### src/rtl/alu_pkg.sv
// alu_pkg: ALU control codes and arbiter FSM states shared by the alu_arbiter slice
package alu_pkg;
   localparam logic [2:0] ALU_ADD = 3'b000;
   localparam logic [2:0] ALU_SUB = 3'b001;
   localparam logic [2:0] ALU_AND = 3'b010;
   localparam logic [2:0] ALU_OR  = 3'b011;
   localparam logic [2:0] ALU_SLT = 3'b101;
   typedef enum logic [1:0] {IDLE = 2'd0, EXEC = 2'd1, RESP = 2'd2} state_t;
endpackage

### src/rtl/alu.sv
// alu: 32-bit combinational ALU with equality and illegal-control flags
module alu
   import alu_pkg::*;
(
   input  logic [31:0] a,
   input  logic [31:0] b,
   input  logic [2:0]  ctrl,
   output logic [31:0] y,
   output logic        eq,
   output logic        err
);
   assign eq = a == b;
   // Unknown control codes give a zero result and raise err
   always_comb begin
      y   = '0;
      err = 1'b0;
      case (ctrl)
         ALU_ADD: y = a + b;
         ALU_SUB: y = a - b;
         ALU_AND: y = a & b;
         ALU_OR:  y = a | b;
         ALU_SLT: y = {31'b0, a < b};
         default: err = 1'b1;
      endcase
   end
endmodule

### src/rtl/alu_arbiter.sv
// alu_arbiter: round-robin sharing of one ALU between two requesters via IDLE/EXEC/RESP FSM
module alu_arbiter
   import alu_pkg::*;
(
   input  logic        clk,
   input  logic        rst_n,
   input  logic [1:0]  req_valid,
   output logic [1:0]  req_ready,
   input  logic [63:0] req_op1,
   input  logic [63:0] req_op2,
   input  logic [5:0]  req_ctrl,
   output logic [1:0]  rsp_valid,
   input  logic [1:0]  rsp_ready,
   output logic [31:0] rsp_result,
   output logic        rsp_eq,
   output logic        rsp_err,
   output logic        busy,
   output logic        grant_id
);
   state_t      state;
   logic        sel, accept;
   logic [31:0] op1_q, op2_q, alu_y;
   logic [2:0]  ctrl_q;
   logic        alu_eq, alu_err;
   assign sel       = &req_valid ? ~grant_id : req_valid[1];
   assign accept    = state == IDLE && |req_valid;
   assign req_ready = (rst_n && accept) ? 2'b01 << sel : 2'b00;
   assign rsp_valid = state == RESP ? (grant_id ? 2'b10 : 2'b01) : 2'b00;
   assign busy      = state != IDLE;
   alu alu_0 (
      .a    (op1_q),
      .b    (op2_q),
      .ctrl (ctrl_q),
      .y    (alu_y),
      .eq   (alu_eq),
      .err  (alu_err)
   );
   // Latch the granted operation, run it for one cycle, then hold the response until consumed
   always_ff @(posedge clk or negedge rst_n) begin
      if (!rst_n) begin
         state      <= IDLE;
         grant_id   <= 1'b1;
         op1_q      <= '0;
         op2_q      <= '0;
         ctrl_q     <= '0;
         rsp_result <= '0;
         rsp_eq     <= 1'b0;
         rsp_err    <= 1'b0;
      end else begin
         case (state)
            IDLE: if (accept) begin
               state    <= EXEC;
               grant_id <= sel;
               op1_q    <= sel ? req_op1[63:32] : req_op1[31:0];
               op2_q    <= sel ? req_op2[63:32] : req_op2[31:0];
               ctrl_q   <= sel ? req_ctrl[5:3] : req_ctrl[2:0];
            end
            EXEC: begin
               state      <= RESP;
               rsp_result <= alu_y;
               rsp_eq     <= alu_eq;
               rsp_err    <= alu_err;
            end
            RESP: if (rsp_ready[grant_id]) state <= IDLE;
            default: state <= IDLE;
         endcase
      end
   end
endmodule
### config.mk
export PLATFORM = asap7
export DESIGN_NAME = alu_arbiter
export DESIGN_NICKNAME = d
export VERILOG_FILES = /design/src/rtl/alu_pkg.sv /design/src/rtl/alu.sv /design/src/rtl/alu_arbiter.sv
export SDC_FILE = /design/constraint.sdc
export NUM_CORES = 1
export LEC_CHECK = 0
export ABC_AREA = 1
export ABC_CLOCK_PERIOD_IN_PS = 640
export BUFFER_PORTS_ARGS = -buffer_cell BUFx4_ASAP7_75t_R
export CAP_MARGIN = 20
export CORE_MARGIN = 1.5
export CORE_UTILIZATION = 45
export CORNER = TC
export DETAILED_ROUTE_END_ITERATION = 10
export PLACE_DENSITY = 0.65
export SLEW_MARGIN = 10
export SYNTH_ARGS = -nofsm -noshare
export SYNTH_HDL_FRONTEND = slang
export SYNTH_SLANG_ARGS = --single-unit
export TNS_END_PERCENT = 50
### constraint.sdc
# times in ps, capacitances in fF
create_clock -name clk -period 640 [get_ports clk]
set_input_delay 32 -clock clk [delete_from_list [all_inputs] [get_ports clk]]
set_output_delay 32 -clock clk [all_outputs]
set_load 2 [all_outputs]
[After elaboration in Yosys (flattened, before gate mapping)]
Index checks and enable logic that the tools add are counted.
Word-level totals
  bits in registers: 104
  bits of input ports: 140
  word-level logic and storage cells: 49
Operators by class
  add/sub/neg operators: 2
  $lt $le $gt $ge: 2
  equal/unequal tests: 9
  shifts and indexed selects: 1
  multiplexer cells: 14
  bitwise logic cells: 3
  reduce and logical (&&, ||, !) cells: 10
Operators with widths (count)
  32-bit one-hot mux with 5 select lines: 1
  32-bit two-way mux: 2
  32-bit adder: 1
  32-bit bitwise AND: 1
  32-bit == test: 1
  32-bit less-than comparator: 1
  32-bit OR: 1
  32-bit subtractor: 1
  2-bit two-way mux: 5
  3-bit by 2-bit == test with 1-bit output (second input constant): 2
  2-bit one-hot mux with 3 select lines: 1
  2-bit AND reduction: 3
  5-bit OR reduction: 1
  1-bit two-way mux: 4
  3-bit by 1-bit == test with 1-bit output (second input constant): 1
  3-bit == test (second input constant): 1
  3-bit logical NOT: 1
  3-bit two-way mux: 1
  2-bit by 1-bit == test with 1-bit output (second input constant): 1
  2-bit == test (second input constant): 1
  1-bit logical AND: 2
  2-bit logical NOT: 1
  1-bit by 2-bit less-than comparator with 1-bit output (second input constant): 1
  2-bit by 1-bit != test with 1-bit output (second input constant): 1
  other kinds (5): 5

[Depth between registers and ports, before layout]
Gate-level depths: netlist of the first run.
  depth after elaboration: 4
  gate-level depth with buffers: 14
  mapped depth without buffers: 13

[Hierarchy]
From an unflattened synthesis of the first run, not the netlist that was laid out.
Unflattened totals
  cell total of the unflattened synthesis: 1612
  area, all modules: 183.314 um2
By module, submodules not included
  alu: instances 1, cells each 1007, area each 98.707 um2, sequential area each 0.000 um2
  alu_arbiter: instances 1, cells each 605, area each 84.608 um2, sequential area each 39.424 um2

[Least setup slack after synthesis of the first run]
No wires, ideal clock.
  path type: flip-flop to flip-flop
  start point: reg op1_q[0]
  end point: reg rsp_result[10]
  setup time: 24.0 ps
  arrival time: 326.1 ps
  required time: 616.0 ps
  path slack: 290.0 ps
  stages on the path, launching flop included: 13
  buffers on the path: 0
  cell sequence: DFFASRHQNx1 -> INVx1 -> NOR2x1 -> FAx1 -> INVx1 -> NOR3x1 -> INVx1 -> AOI21x1 -> NAND2x1 -> NAND2x1 -> XOR2x2 -> OA21x2 -> AOI21x1
Between the ends
  word-level cells in the longest chain between the ends: 2
Ends and longest elaborated chain
  from (decl): RTL line alu_arbiter.sv:22  | logic [31:0] op1_q, op2_q, alu_y;
  from (signal assigned): RTL line alu_arbiter.sv:54  | op1_q <= sel ? req_op1[63:32] : req_op1[31:0];
  32-bit subtractor or 32-bit adder (tied branches): RTL line alu.sv:19, alu.sv:18
  32-bit one-hot mux with 5 select lines (*): RTL line alu.sv:17  | case (ctrl)
  to (signal assigned): RTL line alu_arbiter.sv:60  | rsp_result <= alu_y;
  to (decl): RTL line alu_arbiter.sv:14  | output logic [31:0] rsp_result,
Mark *: on every way between the ends. The rest lies on a longest branch, timed or not.
A chain may end at the register's enable or synchronous reset.

[Worst setup path in the final report of the first run]
  start point: reg state[0]
  end point: out req_ready[0]
Between the ends
  word-level cells in the longest chain between the ends: 4
Ends and longest elaborated chain
  from (decl): RTL line alu_arbiter.sv:20  | state_t state;
  from (signal assigned): RTL line alu_arbiter.sv:41  | state <= IDLE;
  from (signal assigned): RTL line alu_arbiter.sv:52  | state <= EXEC;
  from (signal assigned): RTL line alu_arbiter.sv:59  | state <= RESP;
  2-bit logical NOT: RTL line alu_arbiter.sv:26  | assign accept = state == IDLE && |req_valid;
  1-bit logical AND: RTL line alu_arbiter.sv:26
  1-bit logical AND: RTL line alu_arbiter.sv:27  | assign req_ready = (rst_n && accept) ? 2'b01 << sel : 2'b00;
  2-bit two-way mux: RTL line alu_arbiter.sv:27
  to (decl): RTL line alu_arbiter.sv:8  | output logic [1:0] req_ready,
No other way between the ends.

==> flow_metrics.env, run 1 <==
export IMPL_synth_seq_cells=104
export IMPL_synth_warnings=1
export IMPL_synth_commonest_cells="INVx1 (207), AO21x1 (164), AOI21x1 (163)"
export IMPL_clockBufferDepth=2
export IMPL_status="complete, no violations"
export IMPL_grt_overflow_total=0
export IMPL_core_rowCount=72
export IMPL_utilization_pct=53.12
export IMPL_cts_buffers=9
export IMPL_hold_path_class="in -> reg"
export IMPL_synth_cell_types=41
export IMPL_hold_depth=4
export IMPL_finalHoldViolCount=0
export IMPL_clk_pin_slew_ps=35
export IMPL_antenna_cells=0
export IMPL_grtUsageTotal_pct=11.03
export IMPL_worst_pin_slew_ps=252.6
export IMPL_maxCapViolCount=0
export IMPL_setup_tns_ps=0
export IMPL_synth_top_area_cell="DFFASRHQNx1"
export IMPL_crit_fanout=71
export IMPL_yosysSeqAreaShare_pct=22.86
export IMPL_drtPass1Iterations=4
export IMPL_route_detailed_wl_per_inst_um=2.404
export IMPL_worst_ep_arrival_time_ps=435
export IMPL_core_area_um2=380.0
export IMPL_period_share_pct=73.02
export IMPL_first_global_vias=12760
export IMPL_gp_congestion=0.6576
export IMPL_post_cts_resize_count=0
export IMPL_dieHeight_um=22.57
export IMPL_yosysTopAreaCellShare_pct=22.86
export IMPL_die_width_um=22.57
export IMPL_root_buffer="BUFx4"
export IMPL_yosysMostFrequentCell="INVx1"
export IMPL_num_vias=14240
export IMPL_slew_viol_final=0
export IMPL_grt_start_max_net_pins=72
export IMPL_dpl_hpwl_um=3859
export IMPL_routed_wl_um=4676
export IMPL_detail_route_vias_per_cell=7.321
export IMPL_grt_pass1_wl_um=7047
export IMPL_ioPinCount=180
export IMPL_drc=0
export IMPL_postCtsSetupBuffers=0
export IMPL_required_ps=608
export IMPL_min_period_ps=467.3
export IMPL_async_flop_share_pct=100.0
export IMPL_die_area_um2=509.6
export IMPL_netlist_instances=1487
export IMPL_synth_area_top_cells="DFFASRHQNx1 (23%), AOI21x1 (11%), OAI21x1 (8.6%)"
export IMPL_final_nets=1939
export IMPL_cts_tree="done"
export IMPL_area_delta_synth_final_pct=17.06
export IMPL_clk_latency_ps=74
export IMPL_crit_path_end_kind="primary output"
export IMPL_slew_headroom_pct=21.07
export IMPL_port_buffers=179
export IMPL_skew_ps=7.343
export IMPL_synth_avg_cell_area_um2=0.1160
export IMPL_rr_worst_depth=6
export IMPL_synthFlopType="DFFASRHQNx1"
export IMPL_syn_cell_area_um2=172.4
export IMPL_drive_gt1_share_pct=31.59
export IMPL_setup_violations=0
export IMPL_htreeDepth=3
export IMPL_drt_iter0_drc=258
export IMPL_crit_type="reg -> out"
export IMPL_critPathLaunchType="flop"
export IMPL_drtAntennaViolNets=0
export IMPL_initial_core_util_pct=45.37
export IMPL_rsz0062_at_grt="no"
export IMPL_fmax_mhz=2140
export IMPL_numClockSinks=104
## path summary, 6_finish.rpt
kind,start,to,slack [ps]
min reg2reg,rsp_err$_DFFE_PN0P_,rsp_err$_DFFE_PN0P_,54
max,state[0]$_DFFE_PN0P_,req_ready[0],173
min in group asynchronous,rst_n,grant_id$_DFFE_PN1P_,11
max reg2reg,state[1]$_DFFE_PN0P_,rsp_eq$_DFFE_PN0P_,215
min,req_ctrl[4],ctrl_q[1]$_DFFE_PN0P_,10
max in group asynchronous,rst_n,rsp_result[8]$_DFFE_PN0P_,527
## layout by cell type, fill, tap and decap left out, types with 4 or more instances in the layout
cell type,count
XOR2x1,4
NOR3x1,6
BUFx4,188
AOI22x1,9
AND3x1,16
XOR2x2,48
OA211x2,28
BUFx2,72
NOR2x1,140
OR2x2,5
AND2x2,29
NOR2x2,36
OAI21x1,127
INVx1,205
XNOR2x2,9
INVx2,17
OA21x2,87
AOI21x1,163
AND2x4,7
AO21x1,164
TIEHIx1,104
NAND2x2,20
BUFx3,8
DFFASRHQNx1,104
OR3x1,18
NAND3x1,15
NAND2x1,147
## flip-flops by register name, indices dropped and copies added (netlist names)
name	flops
rsp_result	32
ctrl_q	3
op2_q	32
state	2
op1_q	32
grant_id	1
rsp_eq	1
rsp_err	1
## cell families after synthesis
family                   synth area share, %
AND/OR/NAND/NOR                        25.58
AO/OA/AOI/OAI                          36.23
flip-flops                             22.86
other                                0.02537
adder cells (fa/ha/maj)               0.3890
buffers and inverters                  9.099
XOR/XNOR                               5.809
## stage by stage
stage / std cells / setup slack (ps) / hold WS, ps / instance area [um^2]
6_report: 1945 / 172.7 / 10.49 / 201.8
5_1_grt: 1945 / 156.7 / 4.488 / 201.8
4_1_cts: 1945 / 166.3 / 7.564 / 201.8
3_5_place_dp: 1858 / 229.3 / 41.42 / 194.7
3_3_place_gp: 1858 / 232.9 / 41.94 / 194.7
2_1_floorplan: 1590 / 290.0 / 5.332 / 176.9
## timing repair
item                                   4_1_cts  5_1_grt
endpoints found under the hold margin       69        0
setup endpoints to repair                    0        0
hold buffers                                72        0
## layer usage
metal  track usage [%]  vias up  wire length, um
M5               2.454        4              134
M4               3.729      126              572
M3               20.48      888             2088
M7                   0        -                2
M2               27.39     7846             1878
M6                   0        4                0
M1                   -     5372                -
## final cells by class
cell class | instances | area [um^2]
tap | 144 | 4.199
timing repair buffer | 259 | 24.22
inverter | 226 | 10.28
clock buffer | 10 | 1.094
tie | 104 | 4.549
fill | 2101 | 178.2
multi-input combinational | 1093 | 117.3
sequential | 104 | 39.42
clock inverter | 5 | 0.8165
## worst max-delay path, stage by stage, from the launching register on
cell and delay (ps):
DFFASRHQNx1 133, AND2x2 45, INVx1 17, NOR2x2 14, BUFx3 82, AND3x1 40
BUFx4 27
Power of run 1 is not shown: default switching activity piles up to over one toggle a cycle in this logic, so the estimate is an artifact.
==> inputs of run 2 (changes only) <==
--- a/config.mk
+++ b/config.mk
@@ -6,14 +6,14 @@
 export NUM_CORES = 1
 export LEC_CHECK = 0
 export ABC_AREA = 1
-export ABC_CLOCK_PERIOD_IN_PS = 640
+export ABC_CLOCK_PERIOD_IN_PS = 398
 export BUFFER_PORTS_ARGS = -buffer_cell BUFx4_ASAP7_75t_R
 export CAP_MARGIN = 20
 export CORE_MARGIN = 1.5
 export CORE_UTILIZATION = 45
 export CORNER = TC
 export DETAILED_ROUTE_END_ITERATION = 10
-export PLACE_DENSITY = 0.65
+export PLACE_DENSITY = 0.68
 export SLEW_MARGIN = 10
 export SYNTH_ARGS = -nofsm -noshare
 export SYNTH_HDL_FRONTEND = slang
==> constraint.sdc (replaced) <==
# times in ps, capacitances in fF
create_clock -name clk -period 398 [get_ports clk]
set_input_delay 19.9 -clock clk [delete_from_list [all_inputs] [get_ports clk]]
set_output_delay 19.9 -clock clk [all_outputs]
set_load 2 [all_outputs]
==> run 2 against run 1 <==
  * Via count is 1.9% higher
  * Final area rose by 4.1%
  * Cell count increased by 5.2%
  * Count of clock-buffer cells in the layout up 2
  * Register-to-register slack lost 200 ps
  * Sequential cell count unchanged
  * Routed wire length is 2.6% higher
  * Clock skew down 0.93 ps
==> flow_metrics.env, run 2 (synthesis results as in run 1) <==
export IMPL_status="complete, no violations"
export IMPL_slew_headroom_pct=43.82
export IMPL_gp_congestion=0.6145
export IMPL_wl_m3_um=2137
export IMPL_routed_wl_um=4799
export IMPL_final_common_cell="INVx1"
export IMPL_cts_tree="done"
export IMPL_wl_m4_um=670
export IMPL_drive_gt1_share_pct=35.26
export IMPL_dpl_hpwl_um=3955
export IMPL_drtPass1Iterations=4
export IMPL_die_width_um=22.57
export IMPL_setup_tns_ps=0
export IMPL_worst_ep_arrival_time_ps=436
export IMPL_cts_buffers=9
export IMPL_clk_latency_ps=73
export IMPL_grt_pass1_wl_um=7188
export IMPL_core_area_um2=380.0
export IMPL_first_global_vias=12780
export IMPL_fmax_mhz=2617
export IMPL_setup_violations=0
export IMPL_top_regs="op1_q (32), op2_q (32), rsp_result (32)"
export IMPL_die_area_um2=509.6
export IMPL_grtUsageTotal_pct=11.28
export IMPL_numClockSinks=104
export IMPL_crit_type="reg -> reg"
export IMPL_antenna_cells=0
export IMPL_maxCapViolCount=0
export IMPL_crit_fanout=4
export IMPL_slew_viol_final=0
export IMPL_skew_ps=6.409
export IMPL_grt_overflow_total=0
export IMPL_period_share_pct=96.00
export IMPL_worst_pin_slew_ps=179.8
export IMPL_core_rowCount=72
export IMPL_fin_cells=2047
export IMPL_ioPinCount=180
export IMPL_wl_m2_um=1858
export IMPL_utilization_pct=55.32
export IMPL_min_period_ps=382.1
export IMPL_area_delta_synth_final_pct=21.92
export IMPL_finalHoldViolCount=0
export IMPL_crit_path_end_kind="flop"
export IMPL_drtAntennaViolNets=0
export IMPL_drc=0
export IMPL_dieHeight_um=22.57
export IMPL_dp_cells=1885
export IMPL_clockBufferDepth=2
export IMPL_root_buffer="BUFx4"
export IMPL_grt_start_max_net_pins=72
export IMPL_port_buffers=179
export IMPL_detail_route_vias_per_cell=7.089
export IMPL_most_common_layout_cells="INVx1 (205), BUFx4 (188), AO21x1 (164)"
export IMPL_drt_iter0_drc=230
export IMPL_num_vias=14510
export IMPL_final_nets=2040
export IMPL_r2r_setup_slack_ps=16
export IMPL_initial_core_util_pct=45.37
export IMPL_critPathLaunchType="flop"
export IMPL_rsz0062_at_grt="no"
export IMPL_required_ps=451
export IMPL_route_detailed_wl_per_inst_um=2.344
export IMPL_htreeDepth=3
export IMPL_clk_pin_slew_ps=34
export IMPL_hold_path_class="in -> async"
## run 2: cell count changes in the layout (fill, tap and decap cells not counted), moves of 2 or more
cell          delta
BUFx3           +25
BUFx8            +2
BUFx2           +72
CKINVDCx5p33     +2
BUFx6f           +4
## run 2: layout make-up
type                            count  area (um^2)
Inverter                          226        10.28
Multi-Input combinational cell   1093        117.3
Fill cell                        2097        169.8
Tap cell                          144        4.199
Sequential cell                   104        39.42
Clock inverter                      4       0.8165
Timing Repair Buffer              360        32.24
Tie cell                          104        4.549
Clock buffer                       12        1.443
## run 2: path summary, 6_finish.rpt
| kind | start | endpoint | cells past startpoint |
|---|---|---|---|
| max | op1_q[0]$_DFFE_PN0P_ | rsp_result[10]$_DFFE_PN0P_ | 12 |
| max reg2reg | op1_q[0]$_DFFE_PN0P_ | rsp_result[10]$_DFFE_PN0P_ | 12 |
| min in group clk | req_op1[5] | op1_q[5]$_DFFE_PN0P_ | 4 |
| max in group asynchronous | rst_n | rsp_result[29]$_DFFE_PN0P_ | 4 |
| min reg2reg | rsp_err$_DFFE_PN0P_ | rsp_err$_DFFE_PN0P_ | 1 |
| min | rst_n | op1_q[16]$_DFFE_PN0P_ | 4 |
## run 2: what timing repair did
item / CTS / global route
hold buffers: 81 / 63
resized for setup: 0 / 0
hold endpoints to repair: 107 / 35
setup buffers: 0 / 2
endpoints found under the setup margin: 0 / 1
## run 2: stage by stage
stage	setup WS [ps]	hold WS (ps)	cell area, um^2
2_1_floorplan	47.97	-6.768	176.9
3_3_place_gp	28.24	44.30	197.3
3_5_place_dp	20.70	44.55	197.3
4_1_cts	17.34	0.01257	205.4
5_1_grt	2.749	0.01513	210.2
6_report	15.93	3.365	210.2
## run 2: per-layer routing
layer / share of wire, % / vias up / track usage (%)
M7: 0 / - / 0
M6: 0.021 / 0 / 0
M5: 2.7 / 2 / 2.108
M4: 14 / 109 / 4.086
M3: 45 / 945 / 20.67
M2: 39 / 7882 / 28.43
M1: - / 5574 / -
## run 2: worst max-delay path: stages, from the launching register on
cell         delay (ps)
DFFASRHQNx1          74
BUFx3                27
NOR2x1               17
INVx1                20
FAx1                 30
INVx1                25
OAI21x1              34
AOI21x1              25
NOR2x1               23
NOR2x1               19
XOR2x2               38
AOI21x1              13
AOI21x1              15
Power of run 2 is left out for the same reason.
==> inputs of run 3 (changes only) <==
--- a/config.mk
+++ b/config.mk
@@ -6,14 +6,14 @@
 export NUM_CORES = 1
 export LEC_CHECK = 0
 export ABC_AREA = 1
-export ABC_CLOCK_PERIOD_IN_PS = 398
+export ABC_CLOCK_PERIOD_IN_PS = 490
 export BUFFER_PORTS_ARGS = -buffer_cell BUFx4_ASAP7_75t_R
 export CAP_MARGIN = 20
 export CORE_MARGIN = 1.5
 export CORE_UTILIZATION = 45
 export CORNER = TC
 export DETAILED_ROUTE_END_ITERATION = 10
-export PLACE_DENSITY = 0.68
+export PLACE_DENSITY = 0.65
 export SLEW_MARGIN = 10
 export SYNTH_ARGS = -nofsm -noshare
 export SYNTH_HDL_FRONTEND = slang
==> constraint.sdc (replaced) <==
# times in ps, capacitances in fF
create_clock -name clk -period 490 [get_ports clk]
set_input_delay 24.5 -clock clk [delete_from_list [all_inputs] [get_ports clk]]
set_output_delay 24.5 -clock clk [all_outputs]
set_load 2 [all_outputs]
==> run 3 against run 2 <==
  * Worst setup slack improved by 70 ps
  * Critical path depth decreased by 6
  * Worst hold slack improved by 1.9 ps
  * Register-to-register slack better by 84 ps
  * Count of clock-buffer cells in the layout shrank 2
  * Sequential cell count is the same
  * Cell count shrank 4.6%
  * Core utilization decreased by 2.0 points
  * Critical path type is now reg -> out
==> flow_metrics.env, run 3 (synthesis results as in run 1) <==
export IMPL_htreeDepth=3
export IMPL_hold_path_class="in -> reg"
export IMPL_dpl_hpwl_um=3936
export IMPL_m2_usage_pct=28.29
export IMPL_dp_cells=1862
export IMPL_clockBufferDepth=2
export IMPL_area_delta_synth_final_pct=17.41
export IMPL_maxCapViolCount=0
export IMPL_worst_pin_slew_ps=231.8
export IMPL_slew_headroom_pct=27.56
export IMPL_cts_buffers=9
export IMPL_numClockSinks=104
export IMPL_setup_violations=0
export IMPL_grt_pass1_wl_um=7172
export IMPL_top_regs="op1_q (32), op2_q (32), rsp_result (32)"
export IMPL_setup_tns_ps=0
export IMPL_drt_iter0_drc=253
export IMPL_die_width_um=22.57
export IMPL_crit_path_end_kind="primary output"
export IMPL_die_area_um2=509.6
export IMPL_grt_overflow_total=0
export IMPL_root_buffer="BUFx4"
export IMPL_most_common_layout_cells="INVx1 (205), BUFx4 (188), AO21x1 (164)"
export IMPL_critPathLaunchType="flop"
export IMPL_drtAntennaViolNets=0
export IMPL_grt_busiest_layer="M2"
export IMPL_final_common_cell="INVx1"
export IMPL_use_m4_pct=3.836
export IMPL_detail_route_vias_per_cell=7.267
export IMPL_finalHoldViolCount=0
export IMPL_clk_pin_slew_ps=34
export IMPL_required_ps=466
export IMPL_dieHeight_um=22.57
export IMPL_post_cts_resize_count=0
export IMPL_grtUsageTotal_pct=11.26
export IMPL_first_global_vias=12710
export IMPL_port_buffers=179
export IMPL_routed_wl_um=4764
export IMPL_antenna_cells=0
export IMPL_worst_ep_arrival_time_ps=380
export IMPL_slew_viol_final=0
export IMPL_fin_cells=1953
export IMPL_route_detailed_wl_per_inst_um=2.439
export IMPL_crit_fanout=71
export IMPL_ioPinCount=180
export IMPL_core_area_um2=380.0
export IMPL_nFillCells=2136
export IMPL_period_share_pct=82.50
export IMPL_drive_gt1_share_pct=31.90
export IMPL_fmax_mhz=2474
export IMPL_drc=0
export IMPL_core_rowCount=72
export IMPL_grt_start_max_net_pins=72
export IMPL_initial_core_util_pct=45.37
export IMPL_crit_type="reg -> out"
export IMPL_gp_congestion=0.6264
export IMPL_min_period_ps=404.2
export IMPL_status="complete, no violations"
export IMPL_rsz0062_at_grt="no"
export IMPL_utilization_pct=53.27
export IMPL_num_vias=14190
export IMPL_cts_tree="done"
export IMPL_drtPass1Iterations=4
export IMPL_setup_slack_ps=85.77
export IMPL_dp_slack_ps=105.7
export IMPL_use_m3_pct=20.58
export IMPL_clk_latency_ps=73
export IMPL_final_nets=1947
export IMPL_skew_ps=6.991
run 3: changes by cell type in the layout (fill, tap and decap cells not counted), sizes merged:
cell / before / now
BUF: 372 / 277
CKINVDC: 2 / 1
INV: 228 / 230
run 3: path summary, 6_finish.rpt:
kind / start / to / slack, ps / cells past startpoint
worst max-delay path: state[0]$_DFFE_PN0P_ / req_ready[0] / 86 / 6
min in group asynchronous: rst_n / rsp_result[1]$_DFFE_PN0P_ / 12 / 4
worst max register to register: op2_q[0]$_DFFE_PN0P_ / rsp_result[22]$_DFFE_PN0P_ / 100 / 11
worst min register to register: rsp_err$_DFFE_PN0P_ / rsp_err$_DFFE_PN0P_ / 55 / 1
max in group asynchronous: rst_n / op1_q[20]$_DFFE_PN0P_ / 395 / 4
worst min-delay path: req_op2[54] / op2_q[22]$_DFFE_PN0P_ / 5 / 4
run 3: layout make-up:
cell class                      instances  area (um^2)  share of cell area [%]
Multi-Input combinational cell       1093        117.3                   57.93
Sequential cell                       104        39.42                   19.47
Timing Repair Buffer                  267        24.92                   12.31
Inverter                              226        10.28                   5.077
Tie cell                              104        4.549                   2.247
Tap cell                              144        4.199                   2.074
Clock buffer                           10        1.094                  0.5402
Clock inverter                          5       0.7144                  0.3529
run 3: repair_timing:
action / CTS / global route
endpoints found under the hold margin: 77 / 3
hold buffers: 72 / 4
setup buffers: 0 / 0
run 3: through the flow:
step,hold WS (ps),area (um^2)
3_3_place_gp,33.46,195.1
2_1_floorplan,-2.168,176.9
3_5_place_dp,34.27,195.1
4_1_cts,1.973,202.2
5_1_grt,0.3482,202.4
6_report,5.237,202.4
run 3: routing by layer:
metal  vias to the layer above  part of all wire (%)  routed length [um]
M7                           -                     0                   0
M5                           6                   2.8                 133
M4                         111                    13                 624
M3                         901                    44                2110
M2                        7784                    40                1893
M6                           2                 0.021                   1
M1                        5388                     -                   -
run 3: worst max-delay path: stages, from the launching register on:
cell,delay [ps]
DFFASRHQNx1,87
AND2x2,34
INVx1,15
NOR2x2,14
BUFx3,80
AND3x1,40
BUFx4,27
Power of run 3 is left out for the same reason.
